[src/rtl/polaris_bus_arbiter.sv]
// Two-master (instruction / data) to single-slave bus arbiter with alternating
// priority on contention, direct hand-over on acknowledge, and a no-ack timeout.
module polaris_bus_arbiter #(
    parameter int unsigned TMO_CYCLES = 255
) (
    input  logic        clk_i,
    input  logic        reset_i,

    input  logic [63:0] iadr_i,
    input  logic [1:0]  isiz_i,
    output logic        iack_o,
    output logic [31:0] idat_o,
    output logic        ierr_o,

    input  logic [63:0] dadr_i,
    input  logic [1:0]  dsiz_i,
    input  logic        dwe_i,
    input  logic [63:0] ddat_i,
    output logic        dack_o,
    output logic [63:0] ddat_o,
    output logic        derr_o,

    output logic [63:0] xadr_o,
    output logic [1:0]  xsiz_o,
    output logic        xwe_o,
    output logic [63:0] xdat_o,
    input  logic [63:0] xdat_i,
    input  logic        xack_i,

    output logic [1:0]  gnt_o
);

    // State encoding doubles as the gnt_o diagnostic value.
    typedef enum logic [1:0] {
        IDLE = 2'b00,
        IGNT = 2'b01,
        DGNT = 2'b10
    } state_t;

    localparam logic [7:0] TMO_LAST = 8'(TMO_CYCLES - 1);

    state_t     state_q, state_d;
    logic       last_d_q, last_d_d;     // 1: D master owned the bus last
    logic [7:0] cnt_q, cnt_d;
    logic       ireq, dreq;
    logic       tmo_hit;

    assign ireq = (isiz_i != 2'b00);
    assign dreq = (dsiz_i != 2'b00);

    always_ff @(posedge clk_i or negedge reset_i) begin
        if (!reset_i) begin
            state_q  <= IDLE;
            last_d_q <= 1'b0;
            cnt_q    <= 8'd0;
        end else begin
            state_q  <= state_d;
            last_d_q <= last_d_d;
            cnt_q    <= cnt_d;
        end
    end

    // Priority inside a grant: ack, then owner withdrawal, then timeout.
    always_comb begin
        state_d  = state_q;
        last_d_d = last_d_q;
        cnt_d    = 8'd0;
        tmo_hit  = 1'b0;
        unique case (state_q)
            IDLE: begin
                if (ireq && dreq) begin
                    state_d = last_d_q ? IGNT : DGNT;
                end else if (ireq) begin
                    state_d = IGNT;
                end else if (dreq) begin
                    state_d = DGNT;
                end
            end
            IGNT: begin
                if (xack_i) begin
                    last_d_d = 1'b0;
                    if (dreq) begin
                        state_d = DGNT;
                    end else if (ireq) begin
                        state_d = IGNT;
                    end else begin
                        state_d = IDLE;
                    end
                end else if (!ireq) begin
                    last_d_d = 1'b0;
                    state_d  = IDLE;
                end else if (cnt_q == TMO_LAST) begin
                    last_d_d = 1'b0;
                    tmo_hit  = 1'b1;
                    state_d  = IDLE;
                end else begin
                    cnt_d = cnt_q + 8'd1;
                end
            end
            DGNT: begin
                if (xack_i) begin
                    last_d_d = 1'b1;
                    if (ireq) begin
                        state_d = IGNT;
                    end else if (dreq) begin
                        state_d = DGNT;
                    end else begin
                        state_d = IDLE;
                    end
                end else if (!dreq) begin
                    last_d_d = 1'b1;
                    state_d  = IDLE;
                end else if (cnt_q == TMO_LAST) begin
                    last_d_d = 1'b1;
                    tmo_hit  = 1'b1;
                    state_d  = IDLE;
                end else begin
                    cnt_d = cnt_q + 8'd1;
                end
            end
            default: begin
                state_d = IDLE;
            end
        endcase
    end

    // Output mux is purely combinational from the registered owner, so an
    // asynchronous reset silences the slave side in the same cycle.
    always_comb begin
        xadr_o = 64'd0;
        xsiz_o = 2'b00;
        xwe_o  = 1'b0;
        xdat_o = 64'd0;
        iack_o = 1'b0;
        idat_o = 32'd0;
        ierr_o = 1'b0;
        dack_o = 1'b0;
        ddat_o = 64'd0;
        derr_o = 1'b0;
        gnt_o  = state_q;
        unique case (state_q)
            IGNT: begin
                xadr_o = iadr_i;
                xsiz_o = isiz_i;
                iack_o = xack_i;
                idat_o = iadr_i[2] ? xdat_i[63:32] : xdat_i[31:0];
                ierr_o = tmo_hit;
            end
            DGNT: begin
                xadr_o = dadr_i;
                xsiz_o = dsiz_i;
                xwe_o  = dwe_i;
                xdat_o = ddat_i;
                dack_o = xack_i;
                ddat_o = xdat_i;
                derr_o = tmo_hit;
            end
            default: begin
                gnt_o = 2'b00;
            end
        endcase
    end

endmodule

[config.mk]
export PLATFORM = asap7
export DESIGN_NAME = polaris_bus_arbiter
export DESIGN_NICKNAME = d
export VERILOG_FILES = /design/src/rtl/polaris_bus_arbiter.sv
export SDC_FILE = /design/constraint.sdc
export NUM_CORES = 1
export LEC_CHECK = 0
export BUFFER_PORTS_ARGS = -buffer_cell BUFx2_ASAP7_75t_R
export CORE_AREA = 1 1 16.1 16.3
export CORNER = BC
export CTS_BUF_LIST = BUFx8_ASAP7_75t_R BUFx16f_ASAP7_75t_R
export DETAILED_ROUTE_END_ITERATION = 12
export DIE_AREA = 0 0 17.1 17.3
export SLEW_MARGIN = 25
export SYNTH_ARGS = -nofsm -noshare
export SYNTH_HDL_FRONTEND = slang
export SYNTH_SLANG_ARGS = --single-unit
[constraint.sdc]
# times in ps, capacitances in fF
create_clock -name clk_i -period 470 [get_ports clk_i]
set_input_delay 47 -clock clk_i [delete_from_list [all_inputs] [get_ports clk_i]]
set_output_delay 47 -clock clk_i [all_outputs]
set_load 2 [all_outputs]
[asap7_excerpts/config.mk]
# Some lines of asap7/config.mk
# The design's config.mk overrides what is set with ?=.
export DONT_USE_CELLS          = *x1p*_ASAP7* *xp*_ASAP7*
export DONT_USE_CELLS          += SDF* ICG*
export IO_PLACER_H             ?= M4
export IO_PLACER_V             ?= M5
export PLACE_DENSITY ?= 0.60
export MIN_ROUTING_LAYER       ?= M2
export MIN_CLK_ROUTING_LAYER   ?= M4
export MAX_ROUTING_LAYER       ?= M7
[asap7_excerpts/tech.lef]
# Some lines of asap7/lef/asap7_tech_1x_201209.lef
LAYER M1
  TYPE ROUTING ;
  DIRECTION VERTICAL ;
  PITCH 0.036 ;
  WIDTH 0.018 ;
END M1
LAYER M2
  TYPE ROUTING ;
  DIRECTION HORIZONTAL ;
  WIDTH 0.018 ;
  PITCH 0.045 0.036 ;
END M2
LAYER M3
  TYPE ROUTING ;
  DIRECTION VERTICAL ;
  PITCH 0.036 ;
  WIDTH 0.018 ;
END M3
LAYER M4
  TYPE ROUTING ;
  DIRECTION HORIZONTAL ;
  PITCH 0.048 ;
  WIDTH 0.024 ;
END M4
LAYER M5
  TYPE ROUTING ;
  DIRECTION VERTICAL ;
  PITCH 0.048 ;
  WIDTH 0.024 ;
END M5
LAYER M6
  TYPE ROUTING ;
  DIRECTION HORIZONTAL ;
  PITCH 0.064 ;
  WIDTH 0.032 ;
END M6
LAYER M7
  TYPE ROUTING ;
  DIRECTION VERTICAL ;
  PITCH 0.064 ;
  WIDTH 0.032 ;
  TYPE ROUTING ;
  DIRECTION VERTICAL ;
END M7
# Some lines of asap7/lef/asap7sc7p5t_28_R_1x_220121a.lef
SITE asap7sc7p5t
  CLASS CORE ;
  SIZE 0.054 BY 0.270 ;
END asap7sc7p5t
[asap7_excerpts/setRC.tcl]
# Some lines of asap7/setRC.tcl
# Resistance in kohm and capacitance in fF, per um of wire. Final timing uses extracted values instead.
set_layer_rc -layer M2 -resistance 4.62311E-02 -capacitance 1.84542E-01
set_layer_rc -layer M3 -resistance 3.63251E-02 -capacitance 1.53955E-01
set_layer_rc -layer M4 -resistance 2.03083E-02 -capacitance 1.89434E-01
set_layer_rc -layer M5 -resistance 1.93005E-02 -capacitance 1.71593E-01
set_layer_rc -layer M6 -resistance 1.18619E-02 -capacitance 1.76146E-01
set_layer_rc -layer M7 -resistance 1.25311E-02 -capacitance 1.47030E-01
set_wire_rc -signal -resistance 3.23151E-02 -capacitance 1.73323E-01
set_wire_rc -clock -resistance 5.13971E-02 -capacitance 1.44549E-01
[asap7_excerpts/cells.lib]
/* Parts of the Liberty data used for synthesis and timing (excerpt, values as in the source). It
   holds, for a selection of cell families, the type with the most total area after synthesis (run
   1). It also covers part of the worst setup path after synthesis (run 1). Some of that path's arcs
   have their delay table, in full. All files have the units and conditions of the first. Other
   cells, attributes and tables are omitted. */
/* asap7/lib/NLDM/asap7sc7p5t_AO_RVT_FF_nldm_211120.lib.gz */
library (asap7sc7p5t_AO_RVT_FF_nldm_211120) {
  delay_model : table_lookup;
  capacitive_load_unit (1,ff);
  leakage_power_unit : "1pW";
  time_unit : "1ps";
  voltage_unit : "1V";
  nom_temperature : 0;
  nom_voltage : 0.77;
  operating_conditions (PVT_0P77V_0C) {
    process : 1;
    temperature : 0;
    voltage : 0.77;
  }
  cell (AO22x1_ASAP7_75t_R) {
    area : 0.13122;
    leakage_power () {
      value : 71.8776;
    }
    pin (Y) {
      direction : output;
      function : "(A1 * A2) + (B1 * B2)";
    }
    pin (A1) {
      direction : input;
      capacitance : 0.415121;
      rise_capacitance : 0.415121;
      fall_capacitance : 0.414887;
    }
    pin (A2) {
      direction : input;
      capacitance : 0.451093;
      rise_capacitance : 0.445555;
      fall_capacitance : 0.451093;
    }
    pin (B1) {
      direction : input;
      capacitance : 0.439486;
      rise_capacitance : 0.439486;
      fall_capacitance : 0.434294;
    }
    pin (B2) {
      direction : input;
      capacitance : 0.466129;
      rise_capacitance : 0.466129;
      fall_capacitance : 0.465552;
    }
  }
}
/* asap7/lib/NLDM/asap7sc7p5t_INVBUF_RVT_FF_nldm_220122.lib.gz */
library (asap7sc7p5t_INVBUF_RVT_FF_nldm_211120) {
  lu_table_template (delay_template_7x7_x1) {
    variable_1 : input_net_transition;
    variable_2 : total_output_net_capacitance;
  }
  cell (BUFx2_ASAP7_75t_R) {
    area : 0.0729;
    leakage_power () {
      value : 86.9786;
    }
    pin (Y) {
      direction : output;
      function : "A";
    }
    pin (A) {
      direction : input;
      capacitance : 0.577042;
      rise_capacitance : 0.577042;
      fall_capacitance : 0.576706;
    }
  }
  cell (INVx1_ASAP7_75t_R) {
    area : 0.04374;
    pin (Y) {
      direction : output;
      function : "!A";
      timing () {
        related_pin : "A";
        timing_sense : negative_unate;
        timing_type : combinational;
        cell_rise (delay_template_7x7_x1) {
          index_1 ("5, 10, 20, 40, 80, 160, 320");
          index_2 ("0.72, 1.44, 2.88, 5.76, 11.52, 23.04, 46.08");
          values ( \
            "5.14806, 7.10554, 10.9386, 18.4988, 33.611, 63.8098, 124.057", \
            "6.61307, 8.77241, 12.5882, 20.1878, 35.2695, 65.3812, 125.717", \
            "8.68634, 11.5546, 16.0743, 23.6779, 38.7117, 68.7532, 129.057", \
            "11.5826, 15.3862, 21.4407, 30.6086, 45.8807, 76.0423, 136.01", \
            "15.5679, 20.7902, 28.861, 41.2033, 59.6935, 89.9615, 149.886", \
            "21.3729, 28.3053, 39.0587, 55.8996, 80.5968, 117.616, 178.899", \
            "30.1036, 39.2435, 53.6985, 75.924, 109.691, 159.007, 233.942" \
          );
        }
      }
    }
    pin (A) {
      direction : input;
      capacitance : 0.683716;
      rise_capacitance : 0.683678;
      fall_capacitance : 0.683716;
    }
  }
}
/* asap7/lib/NLDM/asap7sc7p5t_SIMPLE_RVT_FF_nldm_211120.lib.gz */
library (asap7sc7p5t_SIMPLE_RVT_FF_nldm_250407) {
  lu_table_template (delay_template_7x7) {
    variable_1 : input_net_transition;
    variable_2 : total_output_net_capacitance;
  }
  cell (AND3x1_ASAP7_75t_R) {
    area : 0.08748;
    cell_leakage_power : 64.4823;
    leakage_power () {
      value : 64.4823;
    }
    pin (Y) {
      direction : output;
      function : "(A * B * C)";
    }
    pin (A) {
      direction : input;
      capacitance : 0.653322;
      rise_capacitance : 0.652422;
      fall_capacitance : 0.653322;
    }
    pin (B) {
      direction : input;
      capacitance : 0.612447;
      rise_capacitance : 0.612447;
      fall_capacitance : 0.601276;
    }
    pin (C) {
      direction : input;
      capacitance : 0.645417;
      rise_capacitance : 0.645417;
      fall_capacitance : 0.633478;
    }
  }
  cell (OR4x1_ASAP7_75t_R) {
    area : 0.10206;
    pin (Y) {
      direction : output;
      function : "(A) + (B) + (C) + (D)";
      timing () {
        related_pin : "D";
        timing_sense : positive_unate;
        timing_type : combinational;
        cell_fall (delay_template_7x7) {
          index_1 ("5, 10, 20, 40, 80, 160, 320");
          index_2 ("0.72, 1.44, 2.88, 5.76, 11.52, 23.04, 46.08");
          values ( \
            "25.4774, 28.3551, 33.0621, 40.9857, 55.1036, 82.0395, 135.341", \
            "26.2724, 29.148, 33.85, 41.7729, 55.8902, 82.8226, 136.125", \
            "27.7786, 30.6621, 35.3639, 43.2724, 57.4055, 84.3501, 137.654", \
            "30.1552, 33.0999, 37.8695, 45.8455, 59.9948, 86.9274, 140.229", \
            "33.5614, 36.5843, 41.473, 49.6212, 63.9987, 91.0379, 144.367", \
            "39.403, 42.5948, 47.7187, 56.1561, 70.6351, 97.8213, 151.307", \
            "50.4451, 53.9127, 59.4377, 68.282, 83.3181, 110.779, 164.325" \
          );
        }
      }
    }
    pin (A) {
      direction : input;
      capacitance : 0.65693;
      rise_capacitance : 0.65693;
      fall_capacitance : 0.65538;
    }
    pin (B) {
      direction : input;
      capacitance : 0.613645;
      rise_capacitance : 0.602144;
      fall_capacitance : 0.613645;
    }
    pin (C) {
      direction : input;
      capacitance : 0.612334;
      rise_capacitance : 0.599666;
      fall_capacitance : 0.612334;
    }
    pin (D) {
      direction : input;
      capacitance : 0.630443;
      rise_capacitance : 0.61667;
      fall_capacitance : 0.630443;
    }
  }
}
/* asap7/lib/NLDM/asap7sc7p5t_SEQ_RVT_FF_nldm_220123.lib */
library (asap7sc7p5t_SEQ_RVT_FF_nldm_220123) {
  lu_table_template (delay_template_7x7) {
    variable_1 : input_net_transition;
    variable_2 : total_output_net_capacitance;
  }
  cell (DFFASRHQNx1_ASAP7_75t_R) {
    area : 0.37908;
    leakage_power () {
      value : 190.671;
    }
    pin (QN) {
      direction : output;
      function : "IQN";
      timing () {
        related_pin : "CLK";
        timing_sense : non_unate;
        timing_type : rising_edge;
        cell_fall (delay_template_7x7) {
          index_1 ("5, 10, 20, 40, 80, 160, 320");
          index_2 ("0.72, 1.44, 2.88, 5.76, 11.52, 23.04, 46.08");
          values ( \
            "36.5224, 40.4407, 46.7566, 56.3899, 71.9257, 99.6584, 153.253", \
            "38.0546, 41.9779, 48.2945, 57.9249, 73.4601, 101.169, 154.744", \
            "40.8568, 44.7739, 51.0991, 60.73, 76.2625, 103.966, 157.508", \
            "45.0069, 48.9207, 55.2367, 64.8754, 80.4174, 108.155, 161.747", \
            "50.5199, 54.4289, 60.7485, 70.3828, 85.9414, 113.695, 167.257", \
            "57.7569, 61.6462, 67.9493, 77.5765, 93.1119, 120.851, 174.49", \
            "66.8251, 70.6945, 76.9778, 86.5942, 102.135, 129.85, 183.41" \
          );
        }
      }
    }
    pin (CLK) {
      direction : input;
      capacitance : 0.503152;
      rise_capacitance : 0.503152;
      fall_capacitance : 0.502958;
    }
    pin (D) {
      direction : input;
      capacitance : 0.623429;
      rise_capacitance : 0.623429;
      fall_capacitance : 0.620511;
    }
    pin (RESETN) {
      direction : input;
      capacitance : 0.802909;
      rise_capacitance : 0.802909;
      fall_capacitance : 0.800303;
    }
    pin (SETN) {
      direction : input;
      capacitance : 1.16446;
      rise_capacitance : 1.16211;
      fall_capacitance : 1.16446;
    }
    ff (IQN,IQNN) {
      clear : "!SETN";
      clocked_on : "CLK";
      next_state : "!D";
      preset : "!RESETN";
    }
  }
}
* Cells and area after synthesis (run 1), for the excerpt's cell types
Cells by type:
- AND3x1 | number 138, area 12.072 um^2
- AO22x1 | number 66, area 8.661 um^2
- DFFASRHQNx1 | number 11, area 4.170 um^2
- BUFx2 | number 52, area 3.791 um^2
- INVx1 | number 7, area 0.306 um^2
- OR4x1 | number 2, area 0.204 um^2
- types not in the excerpt (18) | number 138, area 12.583 um^2
- total | number 414, area 41.786 um^2

* Cell delays on the worst setup path before layout (run 1)
OpenSTA, ideal clock, no wires.
Start of the path: path type register to output, launch clock arrival 0.0 ps
Arcs:
- DFFASRHQNx1 | pins CLK -> QN, edge in and out rise -> fall, input transition 0.0 ps, load capacitance 4.06 fF, cell delay 49.2 ps, output arrival 49.2 ps
- OR4x1 | pins D -> Y, edge in and out fall -> fall, input transition 32.4 ps, load capacitance 0.56 fF, cell delay 28.6 ps, output arrival 77.8 ps
- OR5x2 | pins E -> Y, edge in and out fall -> fall, input transition 9.3 ps, load capacitance 4.75 fF, cell delay 46.8 ps, output arrival 124.6 ps
- OR3x1 | pins B -> Y, edge in and out fall -> fall, input transition 23.0 ps, load capacitance 0.68 fF, cell delay 22.9 ps, output arrival 147.4 ps
- INVx1 | pins A -> Y, edge in and out fall -> rise, input transition 8.6 ps, load capacitance 2.00 fF, cell delay 9.8 ps, output arrival 157.2 ps
At the end point: data arrival time 157.2 ps, data required time 423.0 ps, path slack 265.8 ps

==> results of run 1 <==
[synth_stat cells (all sizes together)]
master / number / area, um^2
TIEHI: 1 / 0.04374
INV: 8 / 0.3791
AO32: 1 / 0.1166
AND2: 68 / 5.949
NAND2: 6 / 0.5249
BUF: 54 / 4.082
AO22: 66 / 8.661
XOR2: 2 / 0.3208
OR2: 3 / 0.2624
AND4: 1 / 0.1166
OR4: 3 / 0.3208
AOI21: 1 / 0.1166
OA21: 3 / 0.3062
NOR2: 3 / 0.2624
AO21: 38 / 3.324
OR3: 4 / 0.3937
OR5: 1 / 0.1312
AND3: 138 / 12.07
OAI21: 2 / 0.2333
DFFASRHQN: 11 / 4.170
[registers in the layout, summed over array words and instances, names as in the netlist]
signal,count
state_q,2
last_d_q,1
cnt_q,8
[logic make-up after synthesis]
group / synth area share
flip-flops: 0.09979
other: 0.001047
buffers and inverters: 0.1068
AO/OA/AOI/OAI: 0.3053
AND/OR/NAND/NOR: 0.4794
XOR/XNOR: 0.007676
[worst max-delay path by stage]
| stage | slack [ps] | start | endpoint |
|---|---|---|---|
| 2_1_floorplan | 266 | cnt_q[1] | ierr_o |
| 3_3_place_gp | 186 | state_q[0] | xadr_o[63] |
| 3_5_place_dp | 187 | state_q[0] | xadr_o[61] |
| 4_1_cts | 152 | state_q[0] | xadr_o[61] |
| 5_1_grt | 139 | state_q[0] | xadr_o[46] |
| 6_report | 107 | state_q[0] | ddat_o[15] |
[layout make-up]
type                    instances  area (um^2)
clock buffers                   3       0.5249
clock inverters                 1      0.04374
fillers                      1171        149.1
inverters                       8       0.4082
multi-input cells             340        33.11
flip-flops and latches         11        4.170
well taps                     112        3.266
tie cells                      11       0.4811
repair buffers                500        36.68
[layer usage]
layer  vias up  share of wire  global-route usage
M7           -              0                   0
M6           0              0                   0
M5           0           0.13             0.05945
M4         332           0.13             0.04232
M3         664           0.40              0.1524
M2        2992           0.34              0.1917
M1        2419              -                   -
[critical path, delay by kind of cell, from the launching register on]
kind | cells | cell delay (ps)
buf+inv | 2 | 44
simple gates | 1 | 54
flops | 1 | 49
[power by group through the flow]
| stage | logic [mW] | registers, mW | clock network [mW] |
|---|---|---|---|
| floorplan | 0.609 | 0.0431 | 0 |
| global placement | 0.937 | 0.0457 | 0 |
| detailed placement | 0.934 | 0.0459 | 0 |
| CTS | 0.936 | 0.0455 | 0.0423 |
| global route | 0.976 | 0.0461 | 0.0438 |
| finish | 0.964 | 0.0454 | 0.0421 |
[per-stage QoR]
stage / area (um^2) / power, mW / hold WS, ps
6_report: 78.69 / 1.052 / 15.63
5_1_grt: 78.69 / 1.066 / 17.63
4_1_cts: 78.69 / 1.024 / 16.63
3_5_place_dp: 78.12 / 0.9800 / 50.77
3_3_place_gp: 78.12 / 0.9832 / 50.24
2_1_floorplan: 42.22 / 0.6519 / 30.10
==> impl_metrics.tcl, run 1 <==
set metrics [dict create \
    cts.sinks 11 \
    cts_buffers 3 \
    setup_violations 0 \
    maxSlewHeadroom -0.3484 \
    slew_violations 155 \
    end_kind "output pin" \
    nNetsFinal 1139 \
    rr_endpoint "last_d_q" \
    dieArea_um2 295.8 \
    r2r-start "state_q[0]" \
    die_w_um 17.10 \
    clock_path_buffers 2 \
    internal-power_mw 0.5430 \
    die_h_um 17.30 \
    cts-root-buf "BUFx8" \
    final_cells 986 \
    rrSetupSlack_ps 246 \
    cts-resized-gates 0 \
    routed-wl-m3_um 958 \
    hpwl_um 2016 \
    grt_first_pass_wirelength_um 3435 \
    clk_latency_ps 32 \
    drtIter0Drc 136 \
    cellPowerDensity_nw_per_um2 13360 \
    syn_area_um2 41.79 \
    grt_use_total 0.08969 \
    grt_pass1_vias 6102 \
    hold_viol_final 0 \
    fin_crit_sh 0.7730 \
    worstPathCellList "BUFx6f > AND3x1 > BUFx2" \
    setup_ws_ps 106.7 \
    gp_congestion 0.5930 \
    cap_violations 0 \
    h-tree-depth 1 \
    ys_types 24 \
    max_freq_mhz 2753 \
    status "complete, but fails checks" \
    crit_type "reg2out" \
    hp-class "in2async" \
    cp_slowest_stage_delay_ps 54 \
    final_common_cell "BUFx2" \
    dr.pass1.iters 3 \
    switching_share 0.4836 \
    clkPwrFrac 0.040 \
    grt_overflow 0 \
    areaGrowthSynthToFinish_pct 88.31 \
    violations "max-slew violations" \
    cts_hold_buf 0 \
    synth_seq_cells 11 \
    ys_warn_count 1 \
    postSynthCellCount 414 \
    grt_max_degree 134 \
    postRouteAntennaNets 0 \
    slowest_stage "AND3x1" \
    via_per_inst 6.498 \
    rsz0062_at_grt "false" \
    required_ps 423 \
    wl_per_cell_um 2.410 \
    drcViolationCount 0 \
    path_clk_slew_ps 9 \
    wl_m4_um 300 \
    fin_tns_setup_ps 0 \
    initial_utilization 0.1834 \
    ioPinCount 497 \
    critPathLaunchType "register" \
    std_cell_rows 56 \
    drt-m2-wl_um 814 \
    r2r_cells 5 \
    cts_tree "built" \
    crit_arrival_ps 316 \
    postCtsSetupBuffers 0 \
    p_leak_nw 48.06 \
    worst_slew_pin_slew_ps 431.5 \
    peakVddDrop_uv 4989 \
    placedCellCount 982 \
    coreArea_um2 227.8 \
    ys_seq_area_frac 0.09979 \
    final_cell_mix "BUFx2, AND3x1, AND2x2" \
    fin_crit_ps 363.3 \
    drive_gt1_frac 0.6705 \
    final_util 0.3454 \
    finalWirelength_um 2376 \
    syn_avg_cell_area_um2 0.1009 \
    vias 6407 \
    skew_ps 0.7980 \
    p_seq_frac 0.043 \
    placement.io_buffers 496 \
    switchingPower_mw 0.5086 \
    combPwrFrac 0.917 \
    diodes 0 \
    crit_fanout 133 \
    post-place-ws_ps 186.8 \
]
Note: power is estimated with default switching activity, not from simulation.
==> run 2, diff against run 1 <==
==> constraint.sdc (replaced) <==
# times in ps, capacitances in fF
create_clock -name clk_i -period 300 [get_ports clk_i]
set_input_delay 30 -clock clk_i [delete_from_list [all_inputs] [get_ports clk_i]]
set_output_delay 30 -clock clk_i [all_outputs]
set_load 2 [all_outputs]
==> run 2 against run 1 <==
The flow finishes with violations (max-slew violations, negative setup slack). First-iteration DRC count rose by 18%. Worst hold slack got worse by 5.5 ps. Sequential share of layout area hardly changed.
==> impl_metrics.tcl, run 2 (synthesized netlist as in run 1, its figures left out) <==
set metrics [dict create \
    dr.pass1.iters 4 \
    fin_crit_sh 1.156 \
    placedCellCount 984 \
    diodes 0 \
    die_h_um 17.30 \
    hp-class "in2async" \
    areaGrowthSynthToFinish_pct 88.77 \
    stdcell_area_um2 78.88 \
    drcViolationCount 0 \
    cts_buffers 3 \
    final_common_cell "BUFx2" \
    cts-resized-gates 0 \
    std_cell_rows 56 \
    reg.largest.list "cnt_q: 8 flops, state_q: 2 flops, last_d_q: 1 flops" \
    crit_fanout 130 \
    place_area_um2 78.24 \
    p_leak_nw 48.17 \
    seqCellArea_um2 4.170 \
    cts_hold_buf 1 \
    worst_slew_pin_slew_ps 410.8 \
    slew_violations 75 \
    fill_cells 1213 \
    drt-m2-wl_um 809 \
    vias 6479 \
    internal-power_mw 0.8395 \
    initial_utilization 0.1834 \
    p_seq_frac 0.044 \
    ioPinCount 497 \
    cellPowerDensity_nw_per_um2 20700 \
    maxSlewHeadroom -0.2837 \
    largest_register_ffs 8 \
    switching_share 0.4857 \
    postRouteAntennaNets 0 \
    crit_type "reg2out" \
    final_cells 989 \
    grt_overflow 0 \
    coreArea_um2 227.8 \
    die_w_um 17.10 \
    status "complete, but fails checks" \
    max_freq_mhz 2885 \
    required_ps 270 \
    switchingPower_mw 0.7930 \
    cts_tree "built" \
    wl_m4_um 355 \
    finalWirelength_um 2462 \
    setup_violations 78 \
    grt_use_total 0.09181 \
    h-tree-depth 1 \
    path_clk_slew_ps 9 \
    setup_ws_ps -46.67 \
    grt_pass1_vias 6238 \
    final_cell_mix "BUFx2, AND3x1, AND2x2" \
    postCtsSetupBuffers 0 \
    cts.sinks 11 \
    nNetsFinal 1142 \
    regMostFlops "cnt_q" \
    rsz0062_at_grt "false" \
    grt_first_pass_wirelength_um 3513 \
    grt_max_degree 131 \
    fin_crit_ps 346.7 \
    peakVddDrop_uv 6236 \
    via_per_inst 6.551 \
    critPathLaunchType "register" \
    violations "max-slew violations, negative setup slack" \
    drtIter0Drc 160 \
    routed-wl-m3_um 979 \
    r2r_cells 4 \
    multiInputGateArea_um2 33.11 \
    drive_gt1_frac 0.6716 \
    dieArea_um2 295.8 \
    wl_per_cell_um 2.489 \
    clk_latency_ps 32 \
    skew_ps 1.008 \
    crit_arrival_ps 317 \
    hpwl_um 2085 \
    end_kind "output pin" \
    combPwrFrac 0.915 \
    clkPwrFrac 0.041 \
    placement.io_buffers 496 \
    gp_congestion 0.6084 \
    cts-root-buf "BUFx8" \
    hold_viol_final 0 \
    clock_path_buffers 2 \
    cap_violations 0 \
]
-- run 2: cell types whose count changed in the layout (fill, tap and decap cells not counted) --
| cell | before | now |
|---|---|---|
| BUFx3 | 1 | 4 |
| BUFx2 | 496 | 497 |
| BUFx6f | 3 | 2 |
-- run 2: power groups by stage --
stage / registers (mW) / logic, mW / clock network (mW)
after floorplan: 0.0676 / 0.954 / 0
after global placement: 0.0720 / 1.45 / 0
after detailed placement: 0.0724 / 1.45 / 0
after CTS: 0.0717 / 1.46 / 0.0669
after global routing: 0.0727 / 1.51 / 0.0688
final: 0.0716 / 1.49 / 0.0677
-- run 2: worst max-delay path, cell delays in order, from the launching register on --
cell,delay [ps]
DFFASRHQNx1,55
INVx2,10
BUFx6f,22
AND3x1,52
BUFx2,18
-- run 2: cell type report --
class                           instances  area share
Tie cell                               11    0.006100
Clock inverter                          1   0.0005545
Clock buffer                            3    0.006654
Timing Repair Buffer                  503      0.4675
Multi-Input combinational cell        340      0.4198
Tap cell                              112     0.04140
Sequential cell                        11     0.05287
Inverter                                8    0.005176
-- run 2: per-stage QoR --
stage | power [mW] | hold WS (ps) | setup TNS (ps) | utilization | setup WS, ps
after detailed placement | 1.526 | 34.63 | 0 | 0.3434 | 75.24
after global routing | 1.656 | 11.34 | 0 | 0.3463 | 10.85
after CTS | 1.596 | 11.05 | 0 | 0.3463 | 38.42
final | 1.632 | 10.13 | -2458 | 0.3463 | -46.67
after global placement | 1.526 | 34.59 | 0 | 0.3434 | 77.06
after floorplan | 1.021 | 13.10 | 0 | - | 110.5
-- run 2: worst paths after layout --
| kind | start | endpoint | slack (ps) |
|---|---|---|---|
| min | reset_i | cnt_q[7] | 10 |
| max | state_q[1] | ddat_o[15] | -47 |
| min in group clk_i | xack_i | state_q[0] | 31 |
| min reg2reg | cnt_q[6] | cnt_q[6] | 51 |
| max in group asynchronous | reset_i | cnt_q[6] | 279 |
| max reg2reg | state_q[1] | state_q[1] | 89 |
-- run 2: layer usage --
| layer | GRT usage | part of all wire | up-vias |
|---|---|---|---|
| M1 | - | - | 2425 |
| M6 | 0 | 0 | 0 |
| M4 | 0.05183 | 0.14 | 350 |
| M7 | 0 | 0 | - |
| M5 | 0.06040 | 0.13 | 2 |
| M2 | 0.1883 | 0.33 | 3014 |
| M3 | 0.1566 | 0.40 | 688 |
==> run 3, diff against run 2 <==
--- a/config.mk
+++ b/config.mk
@@ -9,6 +9,7 @@
 export CORE_AREA = 1 1 16.1 16.3
 export CORNER = BC
 export CTS_BUF_LIST = BUFx8_ASAP7_75t_R BUFx16f_ASAP7_75t_R
+export CTS_CLUSTER_DIAMETER = 10
 export DETAILED_ROUTE_END_ITERATION = 12
 export DIE_AREA = 0 0 17.1 17.3
 export SLEW_MARGIN = 25
==> constraint.sdc (replaced) <==
# times in ps, capacitances in fF
create_clock -name clk_i -period 280 [get_ports clk_i]
set_input_delay 28 -clock clk_i [delete_from_list [all_inputs] [get_ports clk_i]]
set_output_delay 28 -clock clk_i [all_outputs]
set_load 2 [all_outputs]
==> run 3 against run 2 <==
The flow still finishes with violations (max-slew violations, negative setup slack). Sequential share of layout area about the same. Setup slack got worse by 4.4 ps. Clock power increased by 3.8%. Total power is 7.8% higher. Die area is the same. Flip-flop and latch count unchanged. Count of clock-buffer cells in the layout unchanged. Non-clock buffer count is 2 higher. Utilization increased by 0.28 points. Critical path type unchanged. Critical endpoint is now ddat_o[14]. Largest power group unchanged.
==> impl_metrics.tcl, run 3 (synthesized netlist as in run 1, its figures left out) <==
set metrics [dict create \
    final_common_cell "BUFx2" \
    grt_max_degree 131 \
    crit_fanout 130 \
    fin_hold_ws_ps 8.947 \
    reg.largest.list "cnt_q: 8 flops, state_q: 2 flops, last_d_q: 1 flops" \
    setup_violations 83 \
    areaGrowthSynthToFinish_pct 90.30 \
    required_ps 252 \
    fin_crit_ps 331.0 \
    diodes 0 \
    fin_crit_sh 1.182 \
    dieArea_um2 295.8 \
    post-place-ws_ps 70.12 \
    peakVddDrop_uv 5400 \
    regMostFlops "cnt_q" \
    drive_gt1_frac 0.6724 \
    status "complete, but fails checks" \
    path_clk_slew_ps 9 \
    std_cell_rows 56 \
    nNetsFinal 1144 \
    cp_slowest_stage_delay_ps 56 \
    skew_ps 0.6805 \
    critPathLaunchType "register" \
    slew_violations 53 \
    setup_ws_ps -51.02 \
    hpwl_um 2093 \
    ioPinCount 497 \
    cap_violations 0 \
    grt_first_pass_wirelength_um 3501 \
    hold_viol_final 0 \
    placement.io_buffers 496 \
    clock_path_buffers 2 \
    drcViolationCount 0 \
    vias 6525 \
    initial_utilization 0.1834 \
    gp_congestion 0.5991 \
    rsz0062_at_grt "false" \
    finalWirelength_um 2447 \
    clk_latency_ps 32 \
    worst_slew_pin_slew_ps 358.5 \
    die_w_um 17.10 \
    worstPathCellList "INVx2 > BUFx24 > AND3x1 > BUFx2" \
    hp-class "in2async" \
    cellPowerDensity_nw_per_um2 22130 \
    coreArea_um2 227.8 \
    rrSetupSlack_ps 79 \
    cts.sinks 11 \
    grt_use_total 0.09155 \
    grt_overflow 0 \
    crit_type "reg2out" \
    cts-root-buf "BUFx8" \
    largest_register_ffs 8 \
    via_per_inst 6.584 \
    final_cell_mix "BUFx2, AND3x1, AND2x2" \
    end_kind "output pin" \
    r2r_cells 6 \
    crit_arrival_ps 303 \
    rr_endpoint "state_q[0]" \
    r2r-start "state_q[1]" \
    cts_tree "built" \
    p_leak_nw 48.81 \
    slowest_stage "DFFASRHQNx1" \
    h-tree-depth 1 \
    cts_buffers 3 \
    dr.pass1.iters 3 \
    maxSlewHeadroom -0.1204 \
    grt_pass1_vias 6275 \
    violations "max-slew violations, negative setup slack" \
    wl_per_cell_um 2.469 \
    die_h_um 17.30 \
    postRouteAntennaNets 0 \
    max_freq_mhz 3021 \
    drtIter0Drc 73 \
]
run 3: area by class of cell:
type / count / area (um^2)
Multi-Input combinational cell: 340 / 33.11
Sequential cell: 11 / 4.170
Fill cell: 1172 / 148.3
Clock buffer: 3 / 0.5249
Clock inverter: 1 / 0.04374
Timing Repair Buffer: 505 / 37.51
Tie cell: 11 / 0.4811
Tap cell: 112 / 3.266
Inverter: 8 / 0.4082
run 3: critical path: cells and delay by family, from the launching register on:
kind	cells	cell delay, ps
and+or+nand+nor	1	48
buffers and inverters	3	55
DFF	1	56
run 3: how the worst max path moves through the flow:
stage	start	to	slack, ps
after floorplan	cnt_q[0]	cnt_q[7]	91
after global placement	state_q[0]	xadr_o[49]	71
after detailed placement	state_q[0]	xadr_o[51]	70
after CTS	state_q[0]	xadr_o[51]	35
after global routing	state_q[0]	xadr_o[51]	15
final	state_q[1]	ddat_o[14]	-51
run 3: layer usage:
| layer | vias up | part of all wire | routed length, um | track usage |
|---|---|---|---|---|
| M7 | - | 0 | 0 | 0 |
| M6 | 0 | 0 | 0 | 0 |
| M5 | 2 | 0.13 | 327 | 0.06204 |
| M4 | 356 | 0.14 | 344 | 0.04844 |
| M3 | 680 | 0.39 | 965 | 0.1535 |
| M2 | 3058 | 0.33 | 810 | 0.1921 |
| M1 | 2429 | - | - | - |
run 3: repair_timing:
item / in CTS / in global routing
hold buffers: 1 / 0
endpoints found under the hold margin: 11 / 0
setup buffers: 0 / 0
gates resized for setup: 0 / 0
run 3: per-stage QoR:
step | area [um^2] | total power, mW | cells | setup TNS, ps | utilization
after floorplan | 42.22 | 1.094 | 424 | 0 | -
after global placement | 78.88 | 1.654 | 986 | 0 | 0.3463
after detailed placement | 78.88 | 1.653 | 986 | 0 | 0.3463
after CTS | 79.52 | 1.727 | 991 | 0 | 0.3491
after global routing | 79.52 | 1.792 | 991 | 0 | 0.3491
final | 79.52 | 1.760 | 991 | -2794 | 0.3491
run 3: report_power, final:
part	internal (mW)	switching (mW)
clock network	0.0491	0.0212
logic	0.798	0.815
registers	0.0578	0.0193
total	0.904	0.855
